This design was run with modified .lib files in place of the original ASAP7 PDK's. Gate delays, capacitances and power were changed (see the excerpt below), so these are not the results of the original ASAP7. The PDK's .lef, .gds and wire RC files are unchanged.

===== src/rtl/tlu_pkg.sv =====
// Shared state encoding and handshake-mode constants for the TLU trigger interface.
package tlu_pkg;

  typedef enum logic [2:0] {
    ST_IDLE,
    ST_WAIT_LOW,
    ST_SHIFT,
    ST_DELIVER,
    ST_HOLD
  } state_t;

  localparam logic [1:0] MODE_NOHS   = 2'd0;
  localparam logic [1:0] MODE_SIMPLE = 2'd1;
  localparam logic [1:0] MODE_DATA   = 2'd2;

  // The reserved encoding 3 falls back to the simple handshake.
  function automatic logic [1:0] map_mode(input logic [1:0] m);
    return (m == MODE_NOHS || m == MODE_DATA) ? m : MODE_SIMPLE;
  endfunction

endpackage


===== src/rtl/tlu_tclk_gen.sv =====
// Registered TLU trigger-clock generator: TID_WIDTH periods of 2*TCLK_HALF cycles,
// starting high, with a sample strobe on the last low-phase cycle of each period.
module tlu_tclk_gen #(
  parameter int TCLK_HALF = 4,
  parameter int TID_WIDTH = 16,
  parameter int BW        = (TID_WIDTH > 1) ? $clog2(TID_WIDTH) : 1
) (
  input  logic          clk,
  input  logic          rst_n,
  input  logic          start,
  input  logic          abort,
  output logic          tclk,
  output logic          sample,
  output logic          done,
  output logic [BW-1:0] bit_idx
);

  localparam int            CW       = $clog2(2 * TCLK_HALF);
  localparam logic [CW-1:0] CNT_FALL = CW'(TCLK_HALF - 1);
  localparam logic [CW-1:0] CNT_LAST = CW'(2 * TCLK_HALF - 1);
  localparam logic [BW-1:0] BIT_LAST = BW'(TID_WIDTH - 1);

  logic          run_q, run_d;
  logic          tclk_q, tclk_d;
  logic [CW-1:0] cnt_q, cnt_d;
  logic [BW-1:0] bit_q, bit_d;

  assign sample  = run_q && (cnt_q == CNT_LAST);
  assign done    = sample && (bit_q == BIT_LAST);
  assign tclk    = tclk_q;
  assign bit_idx = bit_q;

  always_comb begin
    run_d  = run_q;
    tclk_d = tclk_q;
    cnt_d  = cnt_q;
    bit_d  = bit_q;
    if (abort) begin
      run_d  = 1'b0;
      tclk_d = 1'b0;
      cnt_d  = '0;
      bit_d  = '0;
    end else if (start) begin
      run_d  = 1'b1;
      tclk_d = 1'b1;
      cnt_d  = '0;
      bit_d  = '0;
    end else if (run_q) begin
      cnt_d = cnt_q + 1'b1;
      if (cnt_q == CNT_FALL) tclk_d = 1'b0;
      if (sample) begin
        cnt_d = '0;
        if (done) begin
          run_d  = 1'b0;
          tclk_d = 1'b0;
        end else begin
          bit_d  = bit_q + 1'b1;
          tclk_d = 1'b1;
        end
      end
    end
  end

  always_ff @(posedge clk or negedge rst_n) begin
    if (!rst_n) begin
      run_q  <= 1'b0;
      tclk_q <= 1'b0;
      cnt_q  <= '0;
      bit_q  <= '0;
    end else begin
      run_q  <= run_d;
      tclk_q <= tclk_d;
      cnt_q  <= cnt_d;
      bit_q  <= bit_d;
    end
  end

endmodule


===== src/rtl/tlu_trigger_ctrl.sv =====
// TLU trigger interface: synchronised trigger input, no-handshake / simple / trigger-data
// handshakes with timeout and DUT-busy extension, and a valid/ready trigger-ID stream.
module tlu_trigger_ctrl
  import tlu_pkg::*;
#(
  parameter int TID_WIDTH = 16,
  parameter int TCLK_HALF = 4,
  parameter int TIMEOUT   = 1023
) (
  input  logic                 CLK,
  input  logic                 RST_N,
  input  logic                 ENABLE,
  input  logic [1:0]           MODE,
  input  logic                 TRIGGER,
  input  logic                 DUT_BUSY,
  output logic                 BUSY,
  output logic                 TRIGGER_CLOCK,
  output logic                 TRIG_VALID,
  input  logic                 TRIG_READY,
  output logic [TID_WIDTH-1:0] TRIG_ID,
  output logic                 TRIG_TIMEOUT,
  output logic [15:0]          DROP_CNT
);

  localparam int            BW       = (TID_WIDTH > 1) ? $clog2(TID_WIDTH) : 1;
  localparam int            TW       = $clog2(TIMEOUT + 1);
  localparam logic [TW-1:0] TMO_LAST = TW'(TIMEOUT - 1);

  logic                 sync1_q, trig_s_q, trig_prev_q;
  state_t               state_q, state_d;
  logic [1:0]           mode_q, mode_d;
  logic [TW-1:0]        tmo_q, tmo_d;
  logic [TID_WIDTH-1:0] int_cnt_q, int_cnt_d;
  logic [TID_WIDTH-1:0] sr_q, sr_d;
  logic [TID_WIDTH-1:0] id_q, id_d;
  logic                 valid_q, valid_d;
  logic                 tmo_flag_q, tmo_flag_d;
  logic                 busy_q, busy_d;
  logic [15:0]          drop_q, drop_d;

  logic          trig_edge, tmo_hit, xfer;
  logic          gen_start, gen_abort, sample, done;
  logic [BW-1:0] bit_idx;

  assign trig_edge = trig_s_q & ~trig_prev_q;
  assign tmo_hit   = (state_q == ST_WAIT_LOW || state_q == ST_SHIFT) && (tmo_q == TMO_LAST);
  assign xfer      = valid_q & TRIG_READY;
  assign gen_start = (state_q == ST_IDLE) && (state_d == ST_SHIFT);
  assign gen_abort = (state_q == ST_SHIFT) && tmo_hit;

  tlu_tclk_gen #(
    .TCLK_HALF (TCLK_HALF),
    .TID_WIDTH (TID_WIDTH),
    .BW        (BW)
  ) u_tclk_gen (
    .clk     (CLK),
    .rst_n   (RST_N),
    .start   (gen_start),
    .abort   (gen_abort),
    .tclk    (TRIGGER_CLOCK),
    .sample  (sample),
    .done    (done),
    .bit_idx (bit_idx)
  );

  always_comb begin
    state_d    = state_q;
    mode_d     = mode_q;
    tmo_d      = '0;
    int_cnt_d  = int_cnt_q;
    sr_d       = sr_q;
    id_d       = id_q;
    valid_d    = valid_q;
    tmo_flag_d = tmo_flag_q;
    drop_d     = drop_q;
    busy_d     = 1'b0;
    for (int i = 0; i < TID_WIDTH; i++) begin
      if (sample && bit_idx == BW'(i)) sr_d[i] = trig_s_q;
    end
    case (state_q)
      ST_IDLE: begin
        if (ENABLE && trig_edge) begin
          mode_d = map_mode(MODE);
          case (mode_d)
            MODE_NOHS: begin
              state_d    = ST_DELIVER;
              valid_d    = 1'b1;
              id_d       = int_cnt_q;
              tmo_flag_d = 1'b0;
              int_cnt_d  = int_cnt_q + 1'b1;
            end
            MODE_DATA: begin
              state_d = ST_SHIFT;
              sr_d    = '0;
            end
            default: state_d = ST_WAIT_LOW;
          endcase
        end
      end
      ST_WAIT_LOW: begin
        tmo_d = tmo_q + 1'b1;
        if (!trig_s_q || tmo_hit) begin
          state_d    = ST_DELIVER;
          valid_d    = 1'b1;
          id_d       = int_cnt_q;
          tmo_flag_d = trig_s_q;
          int_cnt_d  = int_cnt_q + 1'b1;
        end
      end
      ST_SHIFT: begin
        tmo_d = tmo_q + 1'b1;
        // sr_d already holds the bit sampled this cycle, so the last bit is not lost.
        if (done || tmo_hit) begin
          state_d    = ST_DELIVER;
          valid_d    = 1'b1;
          id_d       = sr_d;
          tmo_flag_d = !done;
        end
      end
      ST_DELIVER: begin
        if (mode_q == MODE_NOHS) begin
          if (ENABLE && trig_edge) begin
            if (xfer) begin
              id_d       = int_cnt_q;
              tmo_flag_d = 1'b0;
              int_cnt_d  = int_cnt_q + 1'b1;
            end else if (drop_q != 16'hFFFF) begin
              drop_d = drop_q + 16'd1;
            end
          end else if (xfer) begin
            valid_d = 1'b0;
            state_d = ST_IDLE;
          end
        end else if (xfer) begin
          valid_d = 1'b0;
          state_d = ST_HOLD;
        end
      end
      ST_HOLD: begin
        if (!DUT_BUSY) state_d = ST_IDLE;
      end
      default: state_d = ST_IDLE;
    endcase
    case (state_d)
      ST_IDLE:    busy_d = DUT_BUSY;
      ST_DELIVER: busy_d = (mode_d != MODE_NOHS);
      default:    busy_d = 1'b1;
    endcase
  end

  always_ff @(posedge CLK or negedge RST_N) begin
    if (!RST_N) begin
      sync1_q     <= 1'b0;
      trig_s_q    <= 1'b0;
      trig_prev_q <= 1'b0;
      state_q     <= ST_IDLE;
      mode_q      <= MODE_NOHS;
      tmo_q       <= '0;
      int_cnt_q   <= '0;
      sr_q        <= '0;
      id_q        <= '0;
      valid_q     <= 1'b0;
      tmo_flag_q  <= 1'b0;
      busy_q      <= 1'b0;
      drop_q      <= '0;
    end else begin
      sync1_q     <= TRIGGER;
      trig_s_q    <= sync1_q;
      trig_prev_q <= trig_s_q;
      state_q     <= state_d;
      mode_q      <= mode_d;
      tmo_q       <= tmo_d;
      int_cnt_q   <= int_cnt_d;
      sr_q        <= sr_d;
      id_q        <= id_d;
      valid_q     <= valid_d;
      tmo_flag_q  <= tmo_flag_d;
      busy_q      <= busy_d;
      drop_q      <= drop_d;
    end
  end

  assign BUSY         = busy_q;
  assign TRIG_VALID   = valid_q;
  assign TRIG_ID      = id_q;
  assign TRIG_TIMEOUT = tmo_flag_q;
  assign DROP_CNT     = drop_q;

endmodule


===== config.mk =====
export PLATFORM = asap7
export DESIGN_NAME = tlu_trigger_ctrl
export DESIGN_NICKNAME = d
export VERILOG_FILES = /design/src/rtl/tlu_pkg.sv /design/src/rtl/tlu_tclk_gen.sv /design/src/rtl/tlu_trigger_ctrl.sv
export SDC_FILE = /design/constraint.sdc
export NUM_CORES = 1
export LEC_CHECK = 0
export ABC_AREA = 1
export ABC_CLOCK_PERIOD_IN_PS = 440
export BC_NLDM_LIB_FILES = /design/modified/asap7sc7p5t_AO_RVT_FF_nldm_211120.lib /design/modified/asap7sc7p5t_INVBUF_RVT_FF_nldm_220122.lib /design/modified/asap7sc7p5t_OA_RVT_FF_nldm_211120.lib /design/modified/asap7sc7p5t_SIMPLE_RVT_FF_nldm_211120.lib /design/modified/asap7sc7p5t_SEQ_RVT_FF_nldm_220123.lib
export BUFFER_PORTS_ARGS = -buffer_cell BUFx2_ASAP7_75t_R
export CORE_UTILIZATION = 35
export CORNER = BC
export DETAILED_ROUTE_END_ITERATION = 7
export HOLD_SLACK_MARGIN = 5.0
export PLACE_DENSITY = 0.51
export SLEW_MARGIN = 15
export SYNTH_ARGS = -nofsm -noshare
export SYNTH_HDL_FRONTEND = slang
export SYNTH_SLANG_ARGS = --single-unit

===== constraint.sdc =====
# times in ps, capacitances in fF
create_clock -name CLK -period 440 [get_ports CLK]
set_input_delay 44 -clock CLK [delete_from_list [all_inputs] [get_ports CLK]]
set_output_delay 44 -clock CLK [all_outputs]
set_load 0.5 [all_outputs]

===== asap7_excerpts/config.mk =====
# Excerpt of asap7/config.mk
# A value set with ?= is a default, which the design's own settings replace.
export DONT_USE_CELLS          = *x1p*_ASAP7* *xp*_ASAP7*
export DONT_USE_CELLS          += SDF* ICG*
export IO_PLACER_H             ?= M4
export IO_PLACER_V             ?= M5
export PLACE_DENSITY ?= 0.60
export MIN_ROUTING_LAYER       ?= M2
export MIN_CLK_ROUTING_LAYER   ?= M4
export MAX_ROUTING_LAYER       ?= M7

===== asap7_excerpts/tech.lef =====
# Excerpt of asap7/lef/asap7_tech_1x_201209.lef
LAYER M1
  TYPE ROUTING ;
  DIRECTION VERTICAL ;
  PITCH 0.036 ;
  WIDTH 0.018 ;
END M1
LAYER M2
  TYPE ROUTING ;
  DIRECTION HORIZONTAL ;
  WIDTH 0.018 ;
  PITCH 0.045 0.036 ;
END M2
LAYER M3
  TYPE ROUTING ;
  DIRECTION VERTICAL ;
  PITCH 0.036 ;
  WIDTH 0.018 ;
END M3
LAYER M4
  TYPE ROUTING ;
  DIRECTION HORIZONTAL ;
  PITCH 0.048 ;
  WIDTH 0.024 ;
END M4
LAYER M5
  TYPE ROUTING ;
  DIRECTION VERTICAL ;
  PITCH 0.048 ;
  WIDTH 0.024 ;
END M5
LAYER M6
  TYPE ROUTING ;
  DIRECTION HORIZONTAL ;
  PITCH 0.064 ;
  WIDTH 0.032 ;
END M6
LAYER M7
  TYPE ROUTING ;
  DIRECTION VERTICAL ;
  PITCH 0.064 ;
  WIDTH 0.032 ;
  TYPE ROUTING ;
  DIRECTION VERTICAL ;
END M7
# Excerpt of asap7/lef/asap7sc7p5t_28_R_1x_220121a.lef
SITE asap7sc7p5t
  CLASS CORE ;
  SIZE 0.054 BY 0.270 ;
END asap7sc7p5t

===== asap7_excerpts/setRC.tcl =====
# Excerpt of asap7/setRC.tcl
# kohm/um and fF/um, for estimates until the routed wires are extracted.
set_layer_rc -layer M2 -resistance 4.62311E-02 -capacitance 1.84542E-01
set_layer_rc -layer M3 -resistance 3.63251E-02 -capacitance 1.53955E-01
set_layer_rc -layer M4 -resistance 2.03083E-02 -capacitance 1.89434E-01
set_layer_rc -layer M5 -resistance 1.93005E-02 -capacitance 1.71593E-01
set_layer_rc -layer M6 -resistance 1.18619E-02 -capacitance 1.76146E-01
set_layer_rc -layer M7 -resistance 1.25311E-02 -capacitance 1.47030E-01
set_wire_rc -signal -resistance 3.23151E-02 -capacitance 1.73323E-01
set_wire_rc -clock -resistance 5.13971E-02 -capacitance 1.44549E-01

===== asap7_excerpts/modified/cells.lib =====
/* Modified .lib (not the original ASAP7 values) */
/* Excerpt of the modified library that the flow read. Cells: for some kinds of gate, the type with
   the most total area after synthesis of the first run. It also covers part of the worst setup path
   after layout of the first run. Delay tables are given for some arcs of that path, cut to the rows
   and columns near its slews and loads. Further tables are examples, with their first few index
   points only. All files have the units and conditions of the first. Everything else is left out.
   */
/* /design/modified/asap7sc7p5t_AO_RVT_FF_nldm_211120.lib (modified) */
library (asap7sc7p5t_AO_RVT_FF_nldm_211120) {
  delay_model : table_lookup;
  capacitive_load_unit (1,ff);
  leakage_power_unit : "1pW";
  time_unit : "1ps";
  voltage_unit : "1V";
  nom_voltage : 0.77;
  lu_table_template (delay_template_7x7_x1) {
    variable_1 : input_net_transition;
    variable_2 : total_output_net_capacitance;
  }
  power_lut_template (power_template_7x7_x1) {
    variable_1 : input_transition_time;
    variable_2 : total_output_net_capacitance;
  }
  cell (AOI21x1_ASAP7_75t_R) {
    area : 0.11664;
    leakage_power () {
      value : 51.7073;
    }
    pin (Y) {
      direction : output;
      function : "(!A1 * !B) + (!A2 * !B)";
      max_capacitance : 23.04;
      timing () {
        related_pin : "A1";
        timing_sense : negative_unate;
        timing_type : combinational;
        cell_rise (delay_template_7x7_x1) {
          index_1 ("5, 10");
          index_2 ("0.36, 0.72, 1.44");
          values ( \
            "8.83285, 10.3665, 13.2885", \
            "10.2244, 11.9293, 14.902" \
          );
        }
      }
      internal_power () {
        related_pin : "B";
        when : "(!A1 * !A2)";
        rise_power (power_template_7x7_x1) {
          index_1 ("5, 10, 20");
          index_2 ("0.36, 0.72, 1.44");
          values ( \
            "0.334544, 0.339469, 0.344589", \
            "0.328914, 0.331647, 0.336467", \
            "0.333286, 0.334264, 0.336018" \
          );
        }
      }
    }
    pin (A1) {
      direction : input;
      capacitance : 1.37617;
    }
    pin (A2) {
      direction : input;
      capacitance : 1.20964;
    }
    pin (B) {
      direction : input;
      capacitance : 1.3782;
    }
  }
}
/* /design/modified/asap7sc7p5t_INVBUF_RVT_FF_nldm_220122.lib (modified) */
library (asap7sc7p5t_INVBUF_RVT_FF_nldm_211120) {
  lu_table_template (delay_template_7x7_x1) {
    variable_1 : input_net_transition;
    variable_2 : total_output_net_capacitance;
  }
  cell (BUFx3_ASAP7_75t_R) {
    area : 0.08748;
    leakage_power () {
      value : 118.723;
    }
    pin (Y) {
      direction : output;
      function : "A";
      max_capacitance : 92.16;
      timing () {
        related_pin : "A";
        timing_sense : positive_unate;
        timing_type : combinational;
        cell_rise (delay_template_7x7_x1) {
          index_1 ("20, 40, 80");
          index_2 ("23.04, 46.08");
          values ( \
            "43.4945, 68.1848", \
            "47.987, 72.6905", \
            "53.9043, 78.6135" \
          );
        }
      }
    }
    pin (A) {
      direction : input;
      capacitance : 0.561746;
    }
  }
  cell (INVx1_ASAP7_75t_R) {
    area : 0.04374;
    leakage_power () {
      value : 28.3761;
    }
    pin (Y) {
      direction : output;
      function : "!A";
      max_capacitance : 46.08;
    }
    pin (A) {
      direction : input;
      capacitance : 0.622182;
    }
  }
  cell (INVx3_ASAP7_75t_R) {
    area : 0.0729;
    pin (Y) {
      direction : output;
      function : "!A";
      max_capacitance : 92.16;
      timing () {
        related_pin : "A";
        timing_sense : negative_unate;
        timing_type : combinational;
        cell_fall (delay_template_7x7_x1) {
          index_1 ("80, 160");
          index_2 ("2.88, 5.76");
          values ( \
            "12.9761, 18.9832", \
            "15.8353, 23.78" \
          );
        }
      }
    }
    pin (A) {
      direction : input;
      capacitance : 1.7831;
    }
  }
}
/* /design/modified/asap7sc7p5t_OA_RVT_FF_nldm_211120.lib (modified) */
library (asap7sc7p5t_OA_RVT_FF_nldm_211120) {
  lu_table_template (delay_template_7x7_x1) {
    variable_1 : input_net_transition;
    variable_2 : total_output_net_capacitance;
  }
  cell (OAI21x1_ASAP7_75t_R) {
    area : 0.11664;
    leakage_power () {
      value : 91.5746;
    }
    pin (Y) {
      direction : output;
      function : "(!A1 * !A2) + (!B)";
      max_capacitance : 46.08;
      timing () {
        related_pin : "A1";
        timing_sense : negative_unate;
        timing_type : combinational;
        cell_rise (delay_template_7x7_x1) {
          index_1 ("5, 10, 20");
          index_2 ("0.72, 1.44");
          values ( \
            "12.351, 15.4549", \
            "14.7898, 17.8449", \
            "18.8599, 22.6387" \
          );
        }
      }
    }
    pin (A1) {
      direction : input;
      capacitance : 1.40031;
    }
    pin (A2) {
      direction : input;
      capacitance : 1.21918;
    }
    pin (B) {
      direction : input;
      capacitance : 1.55815;
    }
  }
}
/* /design/modified/asap7sc7p5t_SIMPLE_RVT_FF_nldm_211120.lib (modified) */
library (asap7sc7p5t_SIMPLE_RVT_FF_nldm_250407) {
  lu_table_template (delay_template_7x7) {
    variable_1 : input_net_transition;
    variable_2 : total_output_net_capacitance;
  }
  power_lut_template (power_template_7x7) {
    variable_1 : input_transition_time;
    variable_2 : total_output_net_capacitance;
  }
  cell (AND3x1_ASAP7_75t_R) {
    area : 0.08748;
    cell_leakage_power : 54.1651;
    leakage_power () {
      value : 54.1651;
    }
    pin (Y) {
      direction : output;
      function : "(A * B * C)";
      max_capacitance : 46.08;
      timing () {
        related_pin : "B";
        timing_sense : positive_unate;
        timing_type : combinational;
        cell_rise (delay_template_7x7) {
          index_1 ("40, 80");
          index_2 ("0.72, 1.44, 2.88");
          values ( \
            "28.295, 31.701, 37.4976", \
            "33.3153, 36.7889, 42.6376" \
          );
        }
      }
    }
    pin (A) {
      direction : input;
      capacitance : 0.731721;
    }
    pin (B) {
      direction : input;
      capacitance : 0.685941;
    }
    pin (C) {
      direction : input;
      capacitance : 0.722867;
    }
  }
  cell (NAND2x1_ASAP7_75t_R) {
    area : 0.08748;
    cell_leakage_power : 64.2601;
    leakage_power () {
      value : 64.2601;
    }
    pin (Y) {
      direction : output;
      function : "(!A) + (!B)";
      max_capacitance : 46.08;
    }
    pin (A) {
      direction : input;
      capacitance : 1.0574;
    }
    pin (B) {
      direction : input;
      capacitance : 1.05894;
    }
  }
  cell (NAND3x1_ASAP7_75t_R) {
    area : 0.16038;
    pin (Y) {
      direction : output;
      function : "(!A) + (!B) + (!C)";
      max_capacitance : 46.08;
      timing () {
        related_pin : "B";
        timing_sense : negative_unate;
        timing_type : combinational;
        cell_rise (delay_template_7x7) {
          index_1 ("10, 20, 40");
          index_2 ("0.72, 1.44");
          values ( \
            "15.9439, 18.9565", \
            "20.4808, 23.8208", \
            "27.2328, 31.5219" \
          );
        }
      }
    }
    pin (A) {
      direction : input;
      capacitance : 1.39227;
    }
    pin (B) {
      direction : input;
      capacitance : 1.35432;
    }
    pin (C) {
      direction : input;
      capacitance : 1.30674;
    }
  }
  cell (NOR2x1_ASAP7_75t_R) {
    area : 0.08748;
    cell_leakage_power : 54.13;
    leakage_power () {
      value : 54.13;
    }
    pin (Y) {
      direction : output;
      function : "(!A * !B)";
      max_capacitance : 46.08;
      timing () {
        related_pin : "A";
        timing_sense : negative_unate;
        timing_type : combinational;
        cell_fall (delay_template_7x7) {
          index_1 ("20, 40, 80, 160, 320");
          index_2 ("0.72, 1.44");
          values ( \
            "16.3681, 19.8403", \
            "21.0696, 25.6389", \
            "27.4541, 33.3242", \
            "36.2332, 43.818", \
            "48.5613, 58.4619" \
          );
        }
      }
      internal_power () {
        related_pin : "B";
        rise_power (power_template_7x7) {
          index_1 ("5, 10");
          index_2 ("0.72, 1.44, 2.88");
          values ( \
            "0.466222, 0.476996, 0.485662", \
            "0.454242, 0.463178, 0.474953" \
          );
        }
      }
    }
    pin (A) {
      direction : input;
      capacitance : 0.827974;
    }
    pin (B) {
      direction : input;
      capacitance : 0.839184;
    }
  }
  cell (OR2x2_ASAP7_75t_R) {
    area : 0.08748;
    cell_leakage_power : 110.003;
    leakage_power () {
      value : 110.003;
    }
    pin (Y) {
      direction : output;
      function : "(A) + (B)";
      max_capacitance : 92.16;
      timing () {
        related_pin : "A";
        timing_sense : positive_unate;
        timing_type : combinational;
        cell_rise (delay_template_7x7) {
          index_1 ("5, 10");
          index_2 ("1.44, 2.88, 5.76");
          values ( \
            "23.7109, 27.6207, 34.5132", \
            "26.3017, 30.2014, 37.1066" \
          );
        }
      }
    }
    pin (A) {
      direction : input;
      capacitance : 0.556895;
    }
    pin (B) {
      direction : input;
      capacitance : 0.554881;
    }
  }
  cell (TIEHIx1_ASAP7_75t_R) {
    area : 0.04374;
    cell_leakage_power : 0.709174;
    leakage_power () {
      value : 0.709174;
    }
    pin (H) {
      direction : output;
      function : "1";
    }
  }
  cell (XOR2x2_ASAP7_75t_R) {
    area : 0.16038;
    cell_leakage_power : 129.33;
    leakage_power () {
      value : 129.33;
    }
    pin (Y) {
      direction : output;
      function : "(A * !B) + (!A * B)";
      max_capacitance : 92.16;
      timing () {
        related_pin : "A";
        timing_sense : non_unate;
        timing_type : combinational;
        cell_rise (delay_template_7x7) {
          index_1 ("5, 10, 20");
          index_2 ("1.44, 2.88");
          values ( \
            "39.1964, 43.5832", \
            "41.6862, 46.08", \
            "46.0163, 50.4138" \
          );
        }
      }
    }
    pin (A) {
      direction : input;
      capacitance : 1.09541;
    }
    pin (B) {
      direction : input;
      capacitance : 1.18991;
    }
  }
}
/* /design/modified/asap7sc7p5t_SEQ_RVT_FF_nldm_220123.lib (modified) */
library (asap7sc7p5t_SEQ_RVT_FF_nldm_220123) {
  lu_table_template (delay_template_7x7) {
    variable_1 : input_net_transition;
    variable_2 : total_output_net_capacitance;
  }
  power_lut_template (passive_power_template_7x1) {
    variable_1 : input_transition_time;
  }
  cell (DFFASRHQNx1_ASAP7_75t_R) {
    area : 0.37908;
    leakage_power () {
      value : 213.552;
    }
    pin (QN) {
      direction : output;
      function : "IQN";
      max_capacitance : 46.08;
      timing () {
        related_pin : "CLK";
        timing_sense : non_unate;
        timing_type : rising_edge;
        cell_rise (delay_template_7x7) {
          index_1 ("10, 20, 40, 80");
          index_2 ("5.76, 11.52");
          values ( \
            "83.3886, 107.314", \
            "87.3191, 111.235", \
            "93.0142, 116.92", \
            "100.468, 124.387" \
          );
        }
      }
    }
    pin (CLK) {
      direction : input;
      capacitance : 0.39749;
      internal_power () {
        when : "(!D * !RESETN * !SETN * !QN)";
        rise_power (passive_power_template_7x1) {
          index_1 ("5, 10, 20");
          values ( \
            "0.4014, 0.395592, 0.389966" \
          );
        }
      }
    }
    pin (D) {
      direction : input;
      capacitance : 0.492509;
    }
    pin (RESETN) {
      direction : input;
      capacitance : 0.634298;
    }
    pin (SETN) {
      direction : input;
      capacitance : 0.919923;
    }
    ff (IQN,IQNN) {
      clear : "!SETN";
      clocked_on : "CLK";
      next_state : "!D";
      preset : "!RESETN";
    }
  }
}

# results with the modified .lib
# == Use of the excerpt's cells after synthesis of the first run ==
# synth_cells_by_type
cell,n,total_area_um2
DFFASRHQNx1,94,35.634
NOR2x1,151,13.209
AOI21x1,41,4.782
NAND2x1,48,4.199
AND3x1,47,4.112
INVx1,85,3.718
OAI21x1,17,1.983
NAND3x1,8,1.283
XOR2x2,8,1.283
BUFx3,8,0.700
INVx3,2,0.146
OR2x2,1,0.087
TIEHIx1,1,0.044
types not in the excerpt (16),127,13.734
all cells,638,84.914

# == Worst setup path after layout of the first run, arc by arc ==
# Loads are pin plus wire capacitance. Wire resistance can move a delay away from a plain table lookup.
# layout_path_start
path_type,flip-flop to flip-flop
launch_clock_arrival_ps,57.6
# layout_path_arcs
cell,arc,edges,input_wire_delay_ps,in_slew_ps,fanout,load_cap_fF,arc_delay_ps,t_out_ps
DFFASRHQNx1,CLK -> QN,rise -> rise,0.0,22.7,6,8.04,96.8,154.4
INVx3,A -> Y,rise -> fall,0.9,85.2,3,3.48,14.3,169.5
NOR2x1,B -> Y,fall -> rise,0.4,20.9,3,3.29,26.7,196.7
AND3x1,B -> Y,rise -> rise,0.3,44.6,2,1.82,33.7,230.7
NOR2x1,A -> Y,rise -> fall,0.2,20.7,1,1.06,18.2,249.1
NAND2x1,A -> Y,fall -> rise,0.1,19.1,2,2.47,25.3,274.5
INVx1,A -> Y,rise -> fall,0.2,32.0,2,2.46,15.3,290.1
NAND3x1,B -> Y,fall -> rise,0.2,19.8,1,0.58,19.8,310.0
BUFx3,A -> Y,rise -> rise,0.0,42.3,29,34.04,55.8,365.8
NOR2x1,A -> Y,rise -> fall,11.0,98.4,1,0.91,31.1,407.9
NOR2x1,A -> Y,fall -> rise,0.1,35.4,1,0.62,16.6,424.6
# layout_capture
t_arrival_ps,424.7
t_required_ps,480.1
path_slack_ps,55.4

# results with the modified .lib
==> impl_metrics.json, run 1 <==
{
  "outcome": "finished, final reports clean",
  "seqPwrFrac_pct": 60.3,
  "min_path_type": "input pin to async pin",
  "cp_top_family": "simple AND/OR/NAND/NOR gates",
  "final_nets": 783,
  "swShare_pct": 25.24,
  "multi_input_area_sq_um": 43.00,
  "start_util_pct": 35.60,
  "ir_worst_vdd_v": 0.001491,
  "io_buffer_count": 43,
  "synthCells": 638,
  "cpMaxStageDelayCell": "DFFASRHQNx1",
  "cts_buffers": 9,
  "synth-seq-cells": 94,
  "synth_top_area_share_pct": 41.96,
  "final-seq-area_sq_um": 35.63,
  "hpwlAfterDp_um": 1175,
  "slowest_delay_ps": 97,
  "crit_required_ps": 480,
  "worst_clock_skew_ps": 3.822,
  "power.share.combinational_pct": 4.7,
  "fin_area_sq_um": 95.91,
  "drv_cap": 0,
  "cp-end-kind": "register",
  "fp.coreArea_sq_um": 238.5,
  "finalPower_mw": 0.4494,
  "p_switching_mw": 0.1134,
  "vias": 5441,
  "synth_area_leaders": "DFFASRHQNx1, NOR2x1, AOI21x1, NAND2x1, AND3x1",
  "h-tree-depth": 3,
  "cts_tree": "done",
  "p_int_mw": 0.3360,
  "postRouteAntennaNets": 0,
  "synthSimpleGateAreaFrac_pct": 38.48,
  "final_cells": 894,
  "yosys.cell_types.count": 29,
  "dpl_cell_area_sq_um": 94.11,
  "num-fill-cells": 1240,
  "antenna-diode-count": 0,
  "synth_adder_area_share_pct": 0,
  "dp_slack_ps": 62.72,
  "critPathMostFrequentCell": "NOR2x1",
  "crit_arrival_ps": 425,
  "routedWlPerCell_um": 1.763,
  "syn_area_per_cell_sq_um": 0.1331,
  "synthesis.area_sq_um": 84.91,
  "grt_pass1_vias": 5206,
  "finalSetupViolCount": 0,
  "grt_overflow": 0,
  "clock_power_share_pct": 35.0,
  "ys_seq_area_share_pct": 41.96,
  "numClockSinks": 94,
  "synth-compound-area-share_pct": 10.65,
  "final.setup.tns_ps": 0,
  "pwr_density_cell_nw_per_um2": 4686,
  "fmax_mhz": 2600,
  "dr.pass1.iters": 3,
  "synth_xor_area_share_pct": 1.511,
  "cts_resized": 0,
  "die_w_um": 17.58,
  "num_rows": 57,
  "rsz0062_at_grt": "false",
  "layout_common_cells": "NOR2x1, DFFASRHQNx1, TIEHIx1",
  "cts-root-buf": "BUFx4",
  "routed_wl_um": 1576,
  "place_congestion": 0.5501,
  "tightest_slew_ps": 204.7,
  "insertion_delay_ps": 58,
  "path_clk_slew_ps": 23,
  "timing.final.ws_setup_ps": 55.45,
  "synth_comb_area_leader": "simple AND/OR/NAND/NOR gates",
  "path_class": "register to register",
  "drive_above_1_share_pct": 20.90,
  "hold_buffers": 3,
  "area_delta_synth_final_pct": 12.95,
  "p_leak_nw": 50.07,
  "final.period_utilization_pct": 87.40,
  "dp.cells": 874,
  "cts_setup_buffers": 0,
  "whs_ps": 11.45,
  "maxSlewViolCount": 0,
  "grt_start_max_net_pins": 61,
  "ios": 44,
  "hold_viol": 0,
  "crit_chain": "INVx3 -> NOR2x1 -> AND3x1 -> NOR2x1 -> NAND2x1 -> INVx1 -> NAND3x1 -> BUFx3 -> NOR2x1 -> NOR2x1",
  "ys_warn_count": 1,
  "fin_util_pct": 40.21,
  "drc": 0,
  "relSlewSlack_pct": 36.02,
  "drt_iter0_markers": 93,
  "grt.total_usage_pct": 6.431,
  "synth-async-reset-ratio_pct": 100.0,
  "synth_ff_type": "DFFASRHQNx1",
  "dieArea_sq_um": 308.9,
  "mostFrequentLayoutCell": "NOR2x1",
  "finalCriticalPeriod_ps": 384.6,
  "grt_pass1_wl_um": 2531,
  "clk_path_buf_depth": 2,
  "start_kind": "register",
  "via_per_inst": 6.086,
  "cp_num_buf_inv": 3,
  "dieHeight_um": 17.58,
  "synth.largest_area_cell": "DFFASRHQNx1",
  "crit_fanout": 29
}
[cell type report]
type | instances | area share, %
clock inverters | 4 | 0.2736
inverters | 95 | 4.515
clock buffers | 12 | 1.292
multi-input cells | 428 | 44.83
tie cells | 94 | 4.287
well taps | 114 | 3.466
flip-flops and latches | 94 | 37.15
repair buffers | 53 | 4.181
[synth_stat cells, types with 2 or more instances]
master       count
OA21x2           8
BUFx2            9
XOR2x2           8
NAND2x2          3
BUFx6f           2
AND2x2          34
AND3x1          47
NOR3x1           3
NAND3x1          8
OAI21x1         17
AOI21x1         41
BUFx3            8
INVx2            8
NOR2x1         151
AND4x1          12
INVx1           85
NOR2x2          27
NAND2x1         48
AO21x1          15
DFFASRHQNx1     94
INVx3            2
[per-layer routing]
metal	up-vias	wire, um	global-route usage (%)	part of all wire, %
M1	2149	-	-	-
M2	3069	679	15.35	43
M3	178	785	12.86	50
M4	45	74	1.540	4.7
M5	0	36	1.700	2.3
M6	0	0	0	0
M7	-	0	0	0
[path summary, 6_finish.rpt]
| check | startpoint | to | slack (ps) | cells after the start |
|---|---|---|---|---|
| worst min-delay path | RST_N | DROP_CNT[9] | 11 | 1 |
| max in group asynchronous | RST_N | int_cnt_q[11] | 319 | 2 |
| worst max-delay path | state_q[2] | TRIG_ID[4] | 55 | 10 |
| worst min register to register | sync1_q | trig_s_q | 46 | 1 |
| min in group CLK | MODE[0] | mode_q[0] | 13 | 3 |
| worst max register to register | state_q[2] | TRIG_ID[4] | 55 | 10 |
[flip-flops by register name, indices dropped and copies added (netlist names), 2 cells and up]
register,count
state_q,3
DROP_CNT,16
mode_q,2
int_cnt_q,16
u_tclk_gen.bit_idx,4
TRIG_ID,16
sr_q,16
tmo_q,10
u_tclk_gen.cnt_q,3
[kinds of logic after synthesis]
logic type	Yosys count
and+or+nand+nor	338
buffers and inverters	115
DFF	94
AOI/OAI and AO/OA	82
xor gates and xnor gates	8
other	1
[power by group through the flow]
stage          Clock (mW)  Sequential, mW  Combinational (mW)
2_1_floorplan           0           0.280              0.0119
3_3_place_gp            0           0.280              0.0203
4_1_cts             0.161           0.271              0.0209
3_5_place_dp            0           0.280              0.0204
5_1_grt             0.170           0.271              0.0231
6_report            0.157           0.271              0.0210
No activity file was read; power rests on OpenSTA's default activity.
==> run 2, diff against run 1 <==
Settings changed: MAX_ROUTING_LAYER from default to M5.
# results with the modified .lib
==> run 2 against run 1 <==
Wire length down 0.57%. Maximum frequency down 0.40%. Utilization up 0.15 points. Register-to-register slack worse by 2 ps. Hold slack worse by 1.0 ps.
==> impl_metrics.json, run 2 (synthesis gave the netlist of run 1 again) <==
{
  "mostFrequentLayoutCell": "NOR2x1",
  "slowest_delay_ps": 97,
  "p_switching_mw": 0.1119,
  "die_w_um": 17.58,
  "grt_pass1_vias": 5179,
  "critPathMostFrequentCell": "NOR2x1",
  "final_nets": 783,
  "p_int_mw": 0.3609,
  "drc": 0,
  "dr.pass1.iters": 4,
  "io_buffer_count": 43,
  "dpl_cell_area_sq_um": 94.11,
  "min_path_type": "input pin to async pin",
  "crit_fanout": 29,
  "whs_ps": 10.40,
  "maxSlewViolCount": 0,
  "insertion_delay_ps": 58,
  "crit_required_ps": 480,
  "routed_wl_um": 1567,
  "ios": 44,
  "fin_util_pct": 40.36,
  "dieArea_sq_um": 308.9,
  "numClockSinks": 94,
  "cts_buffers": 9,
  "routedWlPerCell_um": 1.753,
  "place_congestion": 0.6068,
  "cp-end-kind": "register",
  "swShare_pct": 23.66,
  "grt_start_max_net_pins": 61,
  "grt.total_usage_pct": 8.322,
  "finalCriticalPeriod_ps": 386.1,
  "ir_worst_vdd_v": 0.001357,
  "num_rows": 57,
  "layout_common_cells": "NOR2x1, DFFASRHQNx1, TIEHIx1",
  "via_per_inst": 6.076,
  "clk_path_buf_depth": 2,
  "start_kind": "register",
  "drt_iter0_markers": 99,
  "path_clk_slew_ps": 22,
  "start_util_pct": 35.60,
  "crit_arrival_ps": 426,
  "hold_buffers": 3,
  "crit_chain": "INVx3 -> NOR2x1 -> AND3x1 -> NOR2x1 -> NAND2x1 -> INVx1 -> NAND3x1 -> BUFx3 -> NOR2x1 -> NOR2x1",
  "area_delta_synth_final_pct": 13.38,
  "p_leak_nw": 50.43,
  "path_class": "register to register",
  "finalSetupViolCount": 0,
  "tightest_slew_ps": 207.0,
  "final_cells": 894,
  "drive_above_1_share_pct": 20.90,
  "vias": 5432,
  "fp.coreArea_sq_um": 238.5,
  "clock_power_share_pct": 38.2,
  "cpMaxStageDelayCell": "DFFASRHQNx1",
  "seqPwrFrac_pct": 57.3,
  "postRouteAntennaNets": 0,
  "drv_cap": 0,
  "cts_resized": 0,
  "final.period_utilization_pct": 87.75,
  "fmax_mhz": 2590,
  "pwr_density_cell_nw_per_um2": 4912,
  "cts_tree": "done",
  "worst_clock_skew_ps": 3.458,
  "grt_overflow": 0,
  "timing.final.ws_setup_ps": 53.91,
  "outcome": "finished, final reports clean",
  "dieHeight_um": 17.58,
  "cts-root-buf": "BUFx4",
  "rsz0062_at_grt": "false",
  "finalPower_mw": 0.4729,
  "h-tree-depth": 3,
  "final.setup.tns_ps": 0,
  "hpwlAfterDp_um": 1174,
  "fin_area_sq_um": 96.27,
  "grt_pass1_wl_um": 2521,
  "dp.cells": 874,
  "antenna-diode-count": 0,
  "cts_setup_buffers": 0,
  "relSlewSlack_pct": 35.32,
  "dp_slack_ps": 63.69,
  "power.share.combinational_pct": 4.4,
  "hold_viol": 0
}
run 2: changes by cell type in the layout (fill, tap and decap cells not counted), sizes merged:
| cell | delta |
|---|---|
| BUF | +2 |
| INV | -2 |
run 2: layer usage:
layer  global-route usage (%)  vias up  routed length [um]
M1                          -     2149                   -
M2                      15.24     3076                 675
M3                      12.77      158                 780
M4                      1.103       49                  68
M5                      2.098        0                  43
M6                          -        0                   0
M7                          -        -                   0
run 2: power groups by stage:
stage	Sequential [mW]	Clock, mW	Combinational (mW)
finish	0.271	0.181	0.0210
global route	0.271	0.195	0.0229
CTS	0.271	0.186	0.0210
detailed placement	0.280	0	0.0204
global placement	0.280	0	0.0203
floorplan	0.280	0	0.0119
run 2: final timing paths:
path                                  to  depth (start not counted)  slack, ps  startpoint
max                           TRIG_ID[4]                         10         54  state_q[2]
min                          DROP_CNT[9]                          1         10       RST_N
max reg2reg                   TRIG_ID[4]                         10         54  state_q[2]
min reg2reg                     trig_s_q                          1         47     sync1_q
max in group asynchronous  int_cnt_q[15]                          2        321       RST_N
min in group CLK               mode_q[0]                          3         15     MODE[0]
run 2: cell type report:
class / count / area (sq um)
Tap cell: 114 / 3.324
Tie cell: 94 / 4.112
Clock buffer: 14 / 1.735
Sequential cell: 94 / 35.63
Timing Repair Buffer: 53 / 4.010
Fill cell: 1235 / 142.2
Multi-Input combinational cell: 428 / 43.00
Inverter: 95 / 4.330
Clock inverter: 2 / 0.1312
run 2: critical path, delay by kind of cell, from the launching register on:
| family | cells | cell delay, ps |
|---|---|---|
| and+or+nand+nor | 7 | 172 |
| DFF | 1 | 97 |
| buffers and inverters | 3 | 84 |
==> run 3, diff against run 2 <==
Settings changed: ABC_AREA 1 to default, BUFFER_PORTS_ARGS -buffer_cell BUFx2_ASAP7_75t_R to default, DONT_BUFFER_PORTS from default to 1, PLACE_DENSITY 0.51 to 0.49.
# results with the modified .lib
==> run 3 against run 2 <==
Synthesized area shrank 15%. First-iteration DRC count increased by 70%. Final cell count is 21% lower. Global-route usage up 0.41 points. Maximum frequency is 9.5% lower. Clock skew rose by 0.27 ps. Cell area is 15% lower. Combinational power increased to 29 times the previous value. Die area down 13%. Critical path type unchanged. Critical endpoint is now int_cnt_q[15]. Largest cell class is now sequential cells. Highest routed layer unchanged.
==> impl_metrics.json, run 3 <==
{
  "final.period_utilization_pct": 97.01,
  "cp_num_buf_inv": 0,
  "synth.largest_area_cell": "DFFASRHQNx1",
  "start_util_pct": 35.31,
  "crit_chain": "OR3x1 -> OR4x1 -> OR2x2 -> OR4x1 -> OR5x1 -> XOR2x2",
  "r2r_slack_ps": 13,
  "ys_warn_count": 1,
  "final_cells": 709,
  "synth_ff_type": "DFFASRHQNx1",
  "critPathMostFrequentCell": "OR4x1",
  "routedWlPerCell_um": 2.011,
  "synth-async-reset-ratio_pct": 100.0,
  "tightest_slew_ps": 135.6,
  "hpwlAfterDp_um": 1038,
  "synth_top_area_share_pct": 49.10,
  "cp-end-kind": "register",
  "grt_overflow": 0,
  "timing.rr.end": "int_cnt_q[15]",
  "clk_path_buf_depth": 2,
  "syn_area_per_cell_sq_um": 0.1478,
  "synth_area_leaders": "DFFASRHQNx1, OR3x1, XOR2x2, INVx1, OA211x2",
  "relSlewSlack_pct": 57.63,
  "slowest_delay_ps": 77,
  "crit_required_ps": 482,
  "io_buffer_count": 0,
  "fin_area_sq_um": 82.00,
  "dp.cells": 680,
  "synth-seq-cells": 94,
  "outcome": "finished, final reports clean",
  "finalCriticalPeriod_ps": 426.8,
  "dieHeight_um": 16.40,
  "routed_wl_um": 1426,
  "synthesis.area_sq_um": 72.58,
  "path_class": "register to register",
  "grt_pass1_vias": 4398,
  "die_w_um": 16.40,
  "antenna-diode-count": 0,
  "start_kind": "register",
  "cp_top_family": "simple AND/OR/NAND/NOR gates",
  "num-fill-cells": 1040,
  "grt_pass1_wl_um": 2266,
  "cts-root-buf": "BUFx4",
  "drc": 0,
  "whs_ps": 12.55,
  "yosysMostFrequentCell": "DFFASRHQNx1",
  "postRouteAntennaNets": 0,
  "ir_worst_vdd_v": 0.004087,
  "path_clk_slew_ps": 24,
  "rsz0062_at_grt": "false",
  "fmax_mhz": 2343,
  "dpl_cell_area_sq_um": 79.14,
  "drv_cap": 0,
  "place_congestion": 0.5864,
  "yosys.cell_types.count": 29,
  "final_nets": 606,
  "cts_tree": "done",
  "layout_common_cells": "DFFASRHQNx1, TIEHIx1, INVx1",
  "cts_buffers": 9,
  "regToRegStartpoint": "int_cnt_q[1]",
  "cpMaxStageDelayCell": "DFFASRHQNx1",
  "drt_iter0_markers": 168,
  "p_leak_nw": 38.17,
  "maxSlewViolCount": 0,
  "hold_viol": 0,
  "num_rows": 53,
  "grt_start_max_net_pins": 74,
  "ios": 44,
  "dr.pass1.iters": 3,
  "drive_above_1_share_pct": 26.53,
  "finalSetupViolCount": 0,
  "pwr_density_cell_nw_per_um2": 16390,
  "dp_slack_ps": -7.402,
  "insertion_delay_ps": 58,
  "h-tree-depth": 3,
  "numClockSinks": 94,
  "final.setup.tns_ps": 0,
  "fp.coreArea_sq_um": 205.5,
  "grt.total_usage_pct": 8.728,
  "min_path_type": "input pin to async pin",
  "ys_seq_area_share_pct": 49.10,
  "crit_arrival_ps": 469,
  "via_per_inst": 6.640,
  "timing.final.ws_setup_ps": 13.15,
  "vias": 4708,
  "dieArea_sq_um": 269.0,
  "crit_fanout": 6,
  "synthCells": 491,
  "area_delta_synth_final_pct": 12.98,
  "r2r_cells": 6,
  "worst_clock_skew_ps": 3.732,
  "synth_commonest_cells": "DFFASRHQNx1, INVx1, OR3x1"
}
-- run 3: report_power, final --
group          leakage (nW)  switching [mW]  internal (mW)  total [mW]
logic                  25.2           0.306          0.298       0.604
registers              11.7          0.0777          0.485       0.563
clock network          1.27           0.105         0.0719       0.177
total                  38.2           0.489          0.855        1.34
-- run 3: logic make-up after synthesis --
kind of cell,after synthesis,synth area share [%]
xor+xnor,29,6.408
simple gates,190,24.39
buf+inv,90,6.730
compound gates,87,13.32
other cells,1,0.06027
flops,94,49.10
-- run 3: per-layer routing --
layer	vias to the layer above	wire length (um)	GRT usage, %
M6	0	0	-
M1	1776	-	-
M4	27	90	1.757
M3	199	707	13.26
M2	2706	595	15.84
M5	0	33	1.992
M7	-	0	-
-- run 3: area by class of cell --
type / count / area (sq um) / share of cell area (%)
multi-input combinational: 306 / 32.02 / 39.05
inverter: 62 / 2.712 / 3.307
tie: 94 / 4.112 / 5.014
tap: 106 / 3.091 / 3.770
sequential: 94 / 35.63 / 43.46
clock buffer: 10 / 1.239 / 1.511
clock inverter: 6 / 0.5395 / 0.6579
timing repair buffer: 31 / 2.654 / 3.236
-- run 3: worst max-delay path by stage --
stage	start	to	slack [ps]	depth (start not counted)
2_1_floorplan	tmo_q[6]	int_cnt_q[14]	36	7
3_3_place_gp	u_tclk_gen.cnt_q[0]	TRIG_TIMEOUT	2	6
3_5_place_dp	u_tclk_gen.cnt_q[0]	TRIG_TIMEOUT	-7	6
4_1_cts	int_cnt_q[1]	int_cnt_q[15]	13	6
5_1_grt	int_cnt_q[1]	int_cnt_q[15]	0.5	6
6_report	int_cnt_q[1]	int_cnt_q[15]	13	6
-- run 3: what timing repair did --
action / CTS / global route
setup endpoints to repair: 17 / 0
setup buffers: 2 / 0
endpoints found under the hold margin: 97 / 0
hold buffers: 11 / 0
-- run 3: stage by stage --
| stage | total power, mW | util (%) |
|---|---|---|
| after floorplan | 1.119 | - |
| after global placement | 1.169 | 38.50 |
| after detailed placement | 1.174 | 38.50 |
| after CTS | 1.352 | 39.89 |
| after global routing | 1.399 | 39.89 |
| final | 1.344 | 39.89 |
-- run 3: tightest hold or removal path: cells and delay by family --
family,cells,cell delay (ps)
buffers and inverters,3,52
